**config.mk**
```make
export PLATFORM = asap7
export DESIGN_NAME = recirculacion_multilane
export DESIGN_NICKNAME = d
export VERILOG_FILES = /design/src/rtl/recirculacion_multilane_pkg.sv /design/src/rtl/recirculacion_multilane_lane.sv /design/src/rtl/recirculacion_multilane.sv
export SDC_FILE = /design/constraint.sdc
export NUM_CORES = 1
export LEC_CHECK = 0
export BUFFER_PORTS_ARGS = -buffer_cell BUFx2_ASAP7_75t_R
export CAP_MARGIN = 20
export CORE_UTILIZATION = 40
export CORNER = TC
export DETAILED_ROUTE_END_ITERATION = 7
export GPL_TIMING_DRIVEN = 0
export MAX_ROUTING_LAYER = M5
export PLACE_DENSITY = 0.68
export RECOVER_POWER = 100
export SETUP_SLACK_MARGIN = 50.0
export SYNTH_ARGS = -nofsm -noshare
export SYNTH_HDL_FRONTEND = slang
export SYNTH_HIERARCHICAL = 1
export SYNTH_MINIMUM_KEEP_SIZE = 0
export SYNTH_SLANG_ARGS = --single-unit
```
**constraint.sdc**
```tcl
# times in ps, capacitances in fF
create_clock -name clk -period 280 [get_ports clk]
set_input_delay 14 -clock clk [delete_from_list [all_inputs] [get_ports clk]]
set_output_delay 14 -clock clk [all_outputs]
set_load 0.5 [all_outputs]
```
**src/rtl/recirculacion_multilane_pkg.sv**
```systemverilog
// Shared definitions for the multilane recirculation stage: link FSM encoding
// and the hold-counter width helper.
package recirculacion_multilane_pkg;

  typedef enum logic [1:0] {
    ST_IDLE   = 2'd0,
    ST_ARM    = 2'd1,
    ST_ACTIVE = 2'd2
  } link_state_t;

  // Hold counter must represent values up to act_hold-1; +1 keeps width >= 1.
  function automatic int hold_width(input int act_hold);
    return $clog2(act_hold + 1);
  endfunction

endpackage

```
**src/rtl/recirculacion_multilane_lane.sv**
```systemverilog
// One lane of the recirculation stage: routes a valid word to the forward or
// recirculation register. Optional saturating counter under RECIR_COUNT_EN.
module recir_lane #(
  parameter int DATA_W = 32,
  parameter int CNT_W  = 16
) (
  input  logic              clk,
  input  logic              reset,
  input  logic              route_fwd,
  input  logic              valid_in,
  input  logic [DATA_W-1:0] data_in,
  output logic              valid_out,
  output logic [DATA_W-1:0] data_out,
  output logic              valid_recir,
  output logic [DATA_W-1:0] data_recir
`ifdef RECIR_COUNT_EN
  ,
  output logic [CNT_W-1:0]  recir_cnt
`endif
);

  if (CNT_W < 1) begin : g_bad_cnt_w
    $error("recir_lane: CNT_W must be >= 1");
  end

  logic              valid_out_reg, valid_recir_reg;
  logic [DATA_W-1:0] data_out_reg, data_recir_reg;
  logic              fwd_hit, recir_hit;

  assign fwd_hit   = valid_in && route_fwd;
  assign recir_hit = valid_in && !route_fwd;

  // Idle lanes are zeroed rather than holding the previous word.
  always_ff @(posedge clk) begin
    if (reset) begin
      valid_out_reg   <= 1'b0;
      data_out_reg    <= '0;
      valid_recir_reg <= 1'b0;
      data_recir_reg  <= '0;
    end else begin
      valid_out_reg   <= fwd_hit;
      data_out_reg    <= fwd_hit ? data_in : '0;
      valid_recir_reg <= recir_hit;
      data_recir_reg  <= recir_hit ? data_in : '0;
    end
  end

  assign valid_out   = valid_out_reg;
  assign data_out    = data_out_reg;
  assign valid_recir = valid_recir_reg;
  assign data_recir  = data_recir_reg;

`ifdef RECIR_COUNT_EN
  logic [CNT_W-1:0] cnt_reg;

  always_ff @(posedge clk) begin
    if (reset) begin
      cnt_reg <= '0;
    end else if (recir_hit && (cnt_reg != {CNT_W{1'b1}})) begin
      cnt_reg <= cnt_reg + CNT_W'(1);
    end
  end

  assign recir_cnt = cnt_reg;
`endif

endmodule

```
**src/rtl/recirculacion_multilane.sv**
```systemverilog
// Multilane recirculation stage: link-activity FSM qualifies 'active' over
// ACT_HOLD cycles and steers every lane. Optional counters: RECIR_COUNT_EN.
module recirculacion_multilane
  import recirculacion_multilane_pkg::*;
#(
  parameter int DATA_W   = 32,
  parameter int LANES    = 4,
  parameter int ACT_HOLD = 2,
  parameter int CNT_W    = 16
) (
  input  logic                    clk,
  input  logic                    reset,
  input  logic                    active,
  input  logic [LANES-1:0]        valid_in,
  input  logic [LANES*DATA_W-1:0] data_in,
  output logic [LANES-1:0]        valid_out,
  output logic [LANES*DATA_W-1:0] data_out,
  output logic [LANES-1:0]        valid_recir,
  output logic [LANES*DATA_W-1:0] data_recir,
  output logic [1:0]              link_state
`ifdef RECIR_COUNT_EN
  ,
  output logic [LANES*CNT_W-1:0]  recir_cnt
`endif
);

  localparam int HOLD_W = hold_width(ACT_HOLD);

  if (LANES < 1 || ACT_HOLD < 1) begin : g_bad_params
    $error("recirculacion_multilane: LANES and ACT_HOLD must be >= 1");
  end

  link_state_t       state_reg, state_next;
  logic [HOLD_W-1:0] hold_cnt_reg, hold_cnt_next;
  logic              route_fwd;

  always_ff @(posedge clk) begin
    if (reset) begin
      state_reg    <= ST_IDLE;
      hold_cnt_reg <= '0;
    end else begin
      state_reg    <= state_next;
      hold_cnt_reg <= hold_cnt_next;
    end
  end

  always_comb begin
    state_next    = state_reg;
    hold_cnt_next = hold_cnt_reg;
    case (state_reg)
      ST_IDLE: begin
        if (active) begin
          state_next    = (ACT_HOLD == 1) ? ST_ACTIVE : ST_ARM;
          hold_cnt_next = HOLD_W'(1);
        end
      end
      ST_ARM: begin
        if (!active) begin
          state_next    = ST_IDLE;
          hold_cnt_next = '0;
        end else if (hold_cnt_reg == HOLD_W'(ACT_HOLD - 1)) begin
          state_next    = ST_ACTIVE;
        end else begin
          hold_cnt_next = hold_cnt_reg + HOLD_W'(1);
        end
      end
      ST_ACTIVE: begin
        if (!active) begin
          state_next    = ST_IDLE;
          hold_cnt_next = '0;
        end
      end
      default: begin
        state_next    = ST_IDLE;
        hold_cnt_next = '0;
      end
    endcase
  end

  // Routing follows the registered state, so a word arriving as active drops
  // in ACTIVE is still forwarded.
  assign route_fwd  = (state_reg == ST_ACTIVE);
  assign link_state = state_reg;

  for (genvar gi = 0; gi < LANES; gi++) begin : g_lane
    recir_lane #(
      .DATA_W (DATA_W),
      .CNT_W  (CNT_W)
    ) u_lane (
      .clk         (clk),
      .reset       (reset),
      .route_fwd   (route_fwd),
      .valid_in    (valid_in[gi]),
      .data_in     (data_in[gi*DATA_W +: DATA_W]),
      .valid_out   (valid_out[gi]),
      .data_out    (data_out[gi*DATA_W +: DATA_W]),
      .valid_recir (valid_recir[gi]),
      .data_recir  (data_recir[gi*DATA_W +: DATA_W])
`ifdef RECIR_COUNT_EN
      ,
      .recir_cnt   (recir_cnt[gi*CNT_W +: CNT_W])
`endif
    );
  end

endmodule
```
==> results.json, run 1 <==
{
  "status": "complete, but fails checks",
  "violations": "negative hold slack",
  "synthCells": 893,
  "vias": 12439,
  "syn_area_um2": 126,
  "hold_path_depth": 4,
  "synth_comb_area_leader": "simple AND/OR/NAND/NOR gates",
  "worstPathCellList": "INVx4 > AND2x2 > AND2x4 > BUFx2 > AND3x2 > BUFx2",
  "wl_per_cell_um": 1.99,
  "rrSetupSlack_ps": 30,
  "diodes": 0,
  "final_common_cell": "BUFx2",
  "drive_above_1_share_pct": 65.8,
  "slowest_stage": "DFFHQNx2",
  "mostFrequentLayoutCells": "BUFx2 (1,098), INVx1 (270), DFFHQNx1 (267)",
  "post-route-min-period_ps": 250,
  "crit_buf_inv": 3,
  "r2r_start": "link_state[1]",
  "yosys.area_share.simple_pct": 22.0,
  "port_buffers": 396,
  "cts_buffer_depth": 3,
  "cts_buffers": 31,
  "cts_tree": "built",
  "cts_root_buf": "BUFx4",
  "drt_iter0_markers": 201,
  "slew_headroom_pct": 83.5,
  "synth-compound-area-share_pct": 0.450,
  "maxCapViolations": 0,
  "synthTopCellsByArea": "DFFHQNx1 (62%), AND4x1 (10%), INVx1 (9.4%)",
  "overflow": 0,
  "reg2reg_depth": 6,
  "grt_pass1_vias": 10335,
  "setup_viol": 0,
  "finalClockSkew_ps": 6.45,
  "fp-row-count": 65,
  "area_growth_pct": 69.5,
  "ir_drop_uv": 3650,
  "worstReg2RegEnd": "g_lane[0].u_lane/data_out[13]",
  "gp_congestion": 0.616,
  "drt-total-wl_um": 4240,
  "io_pins": 401,
  "fmax_ghz": 4.00,
  "criticalPathCategory": "reg2reg",
  "fp.coreArea_um2": 311,
  "synth_top_area_share_pct": 61.8,
  "required_ps": 370,
  "fin_crit_sh_pct": 89.3,
  "drt_first_pass_iters": 4,
  "end_kind": "flip-flop",
  "worst_hold_slack_ps": -36.3,
  "crit_start": "link_state[1]",
  "vias_per_cell": 5.84,
  "ys_seq_area_share_pct": 61.8,
  "synthXorXnorAreaFrac_pct": 0.138,
  "synth_top_cell_by_area": "DFFHQNx1",
  "cp-endpoint": "g_lane[0].u_lane/data_out[13]",
  "setup_slack_ps": 29.8,
  "ys_seq_elements": 268,
  "crit_top_cell": "BUFx2",
  "syn_avg_cell_area_um2": 0.142,
  "dp_slack_ps": 19.5,
  "drc": 0,
  "min_path_type": "in2reg",
  "die_y_um": 19.8,
  "path_clk_slew_ps": 17,
  "grt.total_usage_pct": 13.7,
  "path_depth": 6,
  "crit_family": "simple AND/OR/NAND/NOR gates",
  "p_leak_nw": 208,
  "dieArea_um2": 391,
  "die_w_um": 19.8,
  "cts_sinks": 268,
  "cp_slowest_stage_delay_ps": 67,
  "slew_violations": 0,
  "cp-start-kind": "flip-flop",
  "post_synth_num_cell_types": 17,
  "synthAdderAreaFrac_pct": 0,
  "worst_pin_slew_ps": 52.9,
  "h-tree-depth": 1,
  "grt_max_degree": 16,
  "dp_hpwl_um": 2350,
  "worst_ep_arrival_time_ps": 341,
  "postRouteAntennaNets": 0,
  "fill_cells": 1191,
  "grt_pass1_wl_um": 5250,
  "setup_tns_ps": 0,
  "start_util_pct": 40.7,
  "clock_latency_ps": 102,
  "hold_viol_final": 35,
  "powerDensity_mw_per_mm2": 11300,
  "fin_nets": 2112,
  "grt_setup_unrepaired": "yes",
  "synth_nets": 1028,
  "critPathMaxFanout": 10,
  "yosysWarnings": 36
}
-- worst min-delay path, stage by stage --
cell    delay (ps)
BUFx2           15
BUFx2           17
BUFx2           18
AND3x2          17
-- through the flow --
| stage | instance area, um2 | hold WS (ps) | power [mW] | utilization (%) | cells |
|---|---|---|---|---|---|
| floorplan | 126 | 16.6 | 1.28 | - | 893 |
| global placement | 159 | 35.0 | 1.36 | 51.2 | 1419 |
| detailed placement | 159 | 35.2 | 1.36 | 51.2 | 1419 |
| CTS | 189 | -75.0 | 2.34 | 60.9 | 1773 |
| global route | 214 | -43.5 | 2.48 | 69.0 | 2131 |
| finish | 214 | -36.3 | 2.43 | 69.0 | 2131 |
-- logic make-up (layout without fill, tap and decap cells) --
logic type             count (synthesis)  in the layout
buffers and inverters                345           1453
AND/OR/NAND/NOR                      274            274
flip-flops                           268            268
AO/OA/AOI/OAI                          5              5
XOR/XNOR                               1              1
-- cells in the mapped netlist, drive strengths merged --
master and instances:
XOR2 1, INV 277, DFFHQN 268, AND4 131, AND2 10, OA21 1, AND3 132, BUF 68
OR3 1, OA211 4
-- where the power goes --
part	switching (mW)	total, mW	leakage, nW	internal [mW]
Combinational	0.120	0.314	137	0.194
Sequential	0.00821	1.17	59.4	1.16
Clock	0.409	0.950	11.1	0.541
Total	0.537	2.43	208	1.89
-- how the worst min path moves through the flow --
stage,from,to,slack (ps)
after floorplan,data_in[24],g_lane[0].u_lane/data_out[24],17
after global placement,valid_in[3],g_lane[3].u_lane/data_recir[31],35
after detailed placement,valid_in[3],g_lane[3].u_lane/data_recir[0],35
after CTS,data_in[29],g_lane[0].u_lane/data_recir[29],-75
after global routing,data_in[71],g_lane[2].u_lane/data_out[7],-44
final,data_in[71],g_lane[2].u_lane/data_out[7],-36
-- area by class of cell --
class	instances	area [um2]	share of cell area [%]
plain buffers	68	6.77	3.16
multi-input cells	280	28.4	13.2
flip-flops and latches	268	78.2	36.5
clock inverters	3	0.262	0.122
inverters	277	12.2	5.71
repair buffers	1051	76.6	35.8
clock buffers	54	8.11	3.78
well taps	130	3.79	1.77
-- repair_timing --
action / 4_1_cts / 5_1_grt
gates resized for setup: 6 / 2
setup buffers: 1 / 1
pin swaps: 0 / 1
setup endpoints to repair: 241 / 15
hold buffers: 296 / 357
hold endpoints to repair: 268 / 224
-- routing by layer --
layer,GRT usage (%),vias to the layer above,wire length [um]
M7,-,-,0
M6,-,0,0
M2,19.8,6282,1300
M3,21.9,946,2170
M4,5.30,284,502
M1,-,4927,-
M5,4.49,0,258
(Power assumes the default switching activity.)
==> run 2: changes to the inputs <==
--- a/config.mk
+++ b/config.mk
@@ -7,12 +7,14 @@
 export LEC_CHECK = 0
 export BUFFER_PORTS_ARGS = -buffer_cell BUFx2_ASAP7_75t_R
 export CAP_MARGIN = 20
-export CORE_UTILIZATION = 40
+export CELL_PAD_IN_SITES_DETAIL_PLACEMENT = 0
+export CELL_PAD_IN_SITES_GLOBAL_PLACEMENT = 1
+export CORE_UTILIZATION = 38
 export CORNER = TC
 export DETAILED_ROUTE_END_ITERATION = 7
 export GPL_TIMING_DRIVEN = 0
 export MAX_ROUTING_LAYER = M5
-export PLACE_DENSITY = 0.68
+export PLACE_DENSITY = 0.85
 export RECOVER_POWER = 100
 export SETUP_SLACK_MARGIN = 50.0
 export SYNTH_ARGS = -nofsm -noshare
==> results.json, run 2 (same netlist as run 1, synthesis figures left out) <==
{
  "cts_buffer_depth": 3,
  "min_path_type": "in2reg",
  "postPlaceCellArea_um2": 159,
  "status": "complete, but fails checks",
  "power.total_mw": 2.34,
  "slew_violations": 0,
  "fin_crit_sh_pct": 86.3,
  "cp-start-kind": "flip-flop",
  "p_int_mw": 1.82,
  "gp_congestion": 0.625,
  "cts_sinks": 268,
  "power.switching_mw": 0.516,
  "vias_per_cell": 5.81,
  "violations": "negative hold slack",
  "diodes": 0,
  "cts_buffers": 30,
  "postRouteAntennaNets": 0,
  "io_pins": 401,
  "sw_frac_of_total_pct": 22.1,
  "start_util_pct": 38.4,
  "drt_first_pass_iters": 4,
  "vias": 12405,
  "fp.coreArea_um2": 329,
  "power_frac_comb_pct": 13.5,
  "worstPathCellList": "AND2x2 > INVx1 > BUFx3 > AND4x1",
  "maxCapViolations": 0,
  "die_y_um": 20.2,
  "seqPwrFrac_pct": 50.0,
  "drt_iter0_markers": 266,
  "worst_hold_slack_ps": -34.9,
  "h-tree-depth": 1,
  "final_common_cell": "BUFx2",
  "fmax_ghz": 4.14,
  "p_leak_nw": 208,
  "path_clk_slew_ps": 16,
  "post-route-min-period_ps": 242,
  "drt-total-wl_um": 4200,
  "powerDensity_mw_per_mm2": 10900,
  "cts_root_buf": "BUFx4",
  "final_area_um2": 214,
  "setup_tns_ps": 0,
  "ir_drop_uv": 3750,
  "fp-row-count": 67,
  "clkPwrFrac_pct": 36.5,
  "cts_tree": "built",
  "area_growth_pct": 69.3,
  "hold_viol_final": 24,
  "grt_setup_unrepaired": "yes",
  "overflow": 0,
  "drc": 0,
  "critPathMaxFanout": 10,
  "fin_nets": 2115,
  "slew_headroom_pct": 82.6,
  "clock_latency_ps": 103,
  "grt_pass1_vias": 10490,
  "cp_slowest_stage_delay_ps": 66,
  "worst_ep_arrival_time_ps": 327,
  "dieArea_um2": 410,
  "die_w_um": 20.2,
  "worst_pin_slew_ps": 55.7,
  "end_kind": "flip-flop",
  "dp_hpwl_um": 2380,
  "setup_viol": 0,
  "port_buffers": 396,
  "wl_per_cell_um": 1.97,
  "grt.total_usage_pct": 12.8,
  "finalClockSkew_ps": 6.76,
  "required_ps": 365,
  "drive_above_1_share_pct": 65.8,
  "mostFrequentLayoutCells": "BUFx2 (1,098), INVx1 (269), DFFHQNx1 (267)",
  "criticalPathCategory": "reg2reg",
  "grt_max_degree": 16,
  "slowest_stage": "DFFHQNx1",
  "grt_pass1_wl_um": 5200
}
[run 2: cell types whose count changed in the layout (fill, tap and decap cells not counted), moves of 2 or more]
cell    change
BUFx10      -7
BUFx6f      +6
BUFx3       +4
BUFx4f      -2
[run 2: power groups by stage]
stage                     Combinational (mW)  Clock [mW]  Sequential, mW
final                                  0.316       0.852            1.17
after CTS                              0.223       0.855            1.17
after detailed placement               0.157           0            1.20
after floorplan                       0.0774           0            1.20
after global routing                   0.328       0.891            1.17
after global placement                 0.155           0            1.20
[run 2: path summary, 6_finish.rpt]
check / to / startpoint / slack [ps] / cells past startpoint
setup / recovery: g_lane[2].u_lane/data_recir[26] / link_state[0] / 38 / 4
hold / removal: g_lane[2].u_lane/data_out[6] / data_in[70] / -35 / 4
setup reg to reg: g_lane[2].u_lane/data_recir[26] / link_state[0] / 38 / 4
hold reg to reg: hold_cnt_reg[1] / hold_cnt_reg[1] / 88 / 2
[run 2: metrics by stage]
step           util (%)  setup WS, ps  std cells
3_5_place_dp       48.4          16.9       1423
2_1_floorplan         -          53.3        893
5_1_grt            65.0          23.0       2134
3_3_place_gp       48.4          19.4       1423
6_report           65.0          38.2       2134
4_1_cts            57.3          50.1       1775
[run 2: area by class of cell]
| cell class | instances | area [um2] |
|---|---|---|
| clock inverters | 1 | 0.0729 |
| fillers | 1317 | 115 |
| multi-input cells | 280 | 28.4 |
| clock buffers | 51 | 7.14 |
| repair buffers | 1055 | 76.9 |
| flip-flops and latches | 268 | 78.2 |
| inverters | 277 | 12.3 |
| plain buffers | 68 | 7.29 |
| well taps | 134 | 3.91 |
[run 2: routing by layer]
| layer | routed length, um | part of all wire, % | vias up | global-route usage (%) |
|---|---|---|---|---|
| M7 | 0 | 0 | - | - |
| M6 | 0 | 0 | 0 | - |
| M5 | 290 | 6.9 | 0 | 4.53 |
| M4 | 490 | 12 | 275 | 5.17 |
| M3 | 2130 | 51 | 959 | 20.1 |
| M2 | 1300 | 31 | 6242 | 18.5 |
| M1 | - | - | 4929 | - |
[run 2: critical path: cells and delay by family, from the launching register on]
| family | cells | cell delay [ps] |
|---|---|---|
| AND/OR/NAND/NOR | 2 | 84 |
| flip-flops | 1 | 66 |
| buffers and inverters | 2 | 72 |
[run 2: timing repair]
action,4_1_cts,5_1_grt
setup endpoints to repair,245,7
gates resized for setup,6,2
pin swaps,0,1
endpoints found under the hold margin,268,233
hold buffers,298,358
setup buffers,2,1
gates cloned,0,0
==> run 3: changes to the inputs <==
--- a/config.mk
+++ b/config.mk
@@ -7,14 +7,12 @@
 export LEC_CHECK = 0
 export BUFFER_PORTS_ARGS = -buffer_cell BUFx2_ASAP7_75t_R
 export CAP_MARGIN = 20
-export CELL_PAD_IN_SITES_DETAIL_PLACEMENT = 0
-export CELL_PAD_IN_SITES_GLOBAL_PLACEMENT = 1
-export CORE_UTILIZATION = 38
+export CORE_UTILIZATION = 40
 export CORNER = TC
 export DETAILED_ROUTE_END_ITERATION = 7
 export GPL_TIMING_DRIVEN = 0
 export MAX_ROUTING_LAYER = M5
-export PLACE_DENSITY = 0.85
+export PLACE_DENSITY = 0.75
 export RECOVER_POWER = 100
 export SETUP_SLACK_MARGIN = 50.0
 export SYNTH_ARGS = -nofsm -noshare
==> results.json, run 3 (same netlist as run 1, synthesis figures left out) <==
{
  "status": "complete, but fails checks",
  "violations": "negative hold slack",
  "gp_congestion": 0.629,
  "fill_cells": 1168,
  "drt_first_pass_iters": 4,
  "worstPathCellList": "INVx4 > AND2x2 > INVx1 > BUFx2 > AND4x1",
  "h-tree-depth": 1,
  "p_int_mw": 1.82,
  "cp_slowest_stage_delay_ps": 65,
  "crit_family": "buffers and inverters",
  "reg2reg_depth": 5,
  "path_clk_slew_ps": 16,
  "mostFrequentLayoutCells": "BUFx2 (1,091), INVx1 (271), DFFHQNx1 (267)",
  "min_path_type": "in2reg",
  "grt_setup_unrepaired": "yes",
  "rrSetupSlack_ps": 32,
  "diodes": 0,
  "critPathMaxFanout": 10,
  "required_ps": 364,
  "vias_per_cell": 5.98,
  "power_frac_comb_pct": 13.6,
  "fin_nets": 2111,
  "drt-total-wl_um": 4450,
  "slew_violations": 0,
  "power.total_mw": 2.34,
  "fp-row-count": 65,
  "io_pins": 401,
  "final_common_cell": "BUFx2",
  "fmax_ghz": 4.03,
  "drive_above_1_share_pct": 65.6,
  "path_depth": 5,
  "crit_start": "link_state[1]",
  "dp_hpwl_um": 2400,
  "die_w_um": 19.8,
  "drt_iter0_markers": 288,
  "clkPwrFrac_pct": 36.5,
  "port_buffers": 396,
  "overflow": 0,
  "r2r_start": "link_state[1]",
  "final_area_um2": 214,
  "cts_buffers": 30,
  "worst_ep_arrival_time_ps": 332,
  "vias": 12701,
  "ir_drop_uv": 3830,
  "worst_pin_slew_ps": 54.4,
  "p_leak_nw": 207,
  "sw_frac_of_total_pct": 22.1,
  "post-route-min-period_ps": 248,
  "die_y_um": 19.8,
  "dieArea_um2": 391,
  "fp.coreArea_um2": 311,
  "clock_latency_ps": 102,
  "setup_tns_ps": 0,
  "worstReg2RegEnd": "g_lane[2].u_lane/data_recir[11]",
  "cts_buffer_depth": 3,
  "end_kind": "flip-flop",
  "worst_hold_slack_ps": -33.2,
  "slowest_stage": "DFFHQNx2",
  "power.switching_mw": 0.517,
  "grt_pass1_vias": 10551,
  "maxCapViolations": 0,
  "cp-endpoint": "g_lane[2].u_lane/data_recir[11]",
  "seqPwrFrac_pct": 49.9,
  "cts_sinks": 268,
  "finalClockSkew_ps": 8.44,
  "powerDensity_mw_per_mm2": 11000,
  "grt.total_usage_pct": 13.8,
  "cts_tree": "built",
  "grt_pass1_wl_um": 5320,
  "postPlaceCellArea_um2": 159,
  "wl_per_cell_um": 2.10,
  "drc": 0,
  "slew_headroom_pct": 83.0,
  "area_growth_pct": 68.9,
  "cp-start-kind": "flip-flop",
  "crit_buf_inv": 3,
  "fin_crit_sh_pct": 88.7,
  "grt_max_degree": 15,
  "cts_root_buf": "BUFx4",
  "start_util_pct": 40.7,
  "postRouteAntennaNets": 0,
  "hold_viol_final": 25,
  "criticalPathCategory": "reg2reg",
  "setup_viol": 0
}
==> run 3: cell types whose count changed in the layout (fill, tap and decap cells not counted) <==
cell | before | now
BUFx2 | 1098 | 1091
BUFx3 | 10 | 6
BUFx10 | 0 | 3
BUFx6f | 30 | 32
INVx1 | 269 | 271
INVx2 | 7 | 5
AND2x2 | 9 | 10
AND2x4 | 1 | 0
BUFx24 | 1 | 0
BUFx8 | 27 | 28
INVx3 | 1 | 0
==> run 3: worst reg2reg max path, stage delays in order, from the launching register on <==
cell,delay (ps)
DFFHQNx2,65
INVx4,9
AND2x2,37
INVx1,39
BUFx2,43
AND4x1,38
==> run 3: what timing repair did <==
item	in CTS	in global routing
hold buffers	296	356
setup endpoints to repair	241	4
gates resized for setup	6	3
setup buffers	1	2
endpoints found under the hold margin	268	218
pin swaps	0	1
==> run 3: final cells by class <==
class / instances / area, um2 / share of cell area, %
plain buffers: 68 / 7.35 / 3.44
clock buffers: 49 / 7.13 / 3.34
inverters: 277 / 12.2 / 5.73
multi-input cells: 280 / 28.3 / 13.3
flip-flops and latches: 268 / 78.2 / 36.6
well taps: 130 / 3.79 / 1.77
repair buffers: 1051 / 76.6 / 35.9
==> run 3: power by group through the flow <==
| stage | logic, mW | clock network (mW) | registers (mW) |
|---|---|---|---|
| floorplan | 0.0774 | 0 | 1.20 |
| global placement | 0.155 | 0 | 1.20 |
| detailed placement | 0.156 | 0 | 1.20 |
| CTS | 0.223 | 0.844 | 1.17 |
| global route | 0.328 | 0.890 | 1.17 |
| finish | 0.317 | 0.854 | 1.17 |
==> run 3: stage by stage <==
step,setup slack (ps),util (%),hold slack (ps),cells
after floorplan,53.3,-,16.6,893
after global placement,20.9,51.2,34.9,1419
after detailed placement,18.8,51.2,35.4,1419
after CTS,49.9,60.5,-72.4,1765
after global routing,24.3,68.7,-40.2,2123
final,31.7,68.7,-33.2,2123
==> run 3: per-layer routing <==
layer  wire length, um  share of wire, %  track usage, %
M2                1260                28            19.1
M3                2360                53            22.7
M4                 517                12            5.17
M5                 312               7.0            4.74
M6                   0                 0               -
M7                   0                 0               -
==> run 3: worst min-delay path by stage <==
stage                             from                         endpoint  cells past startpoint
after floorplan            data_in[24]    g_lane[0].u_lane/data_out[24]                      1
after global placement     valid_in[2]   g_lane[2].u_lane/data_recir[1]                      2
after detailed placement   valid_in[2]  g_lane[2].u_lane/data_recir[31]                      2
after CTS                 data_in[119]    g_lane[3].u_lane/data_out[23]                      2
after global routing      data_in[109]    g_lane[3].u_lane/data_out[13]                      4
final                      data_in[32]     g_lane[1].u_lane/data_out[0]                      4
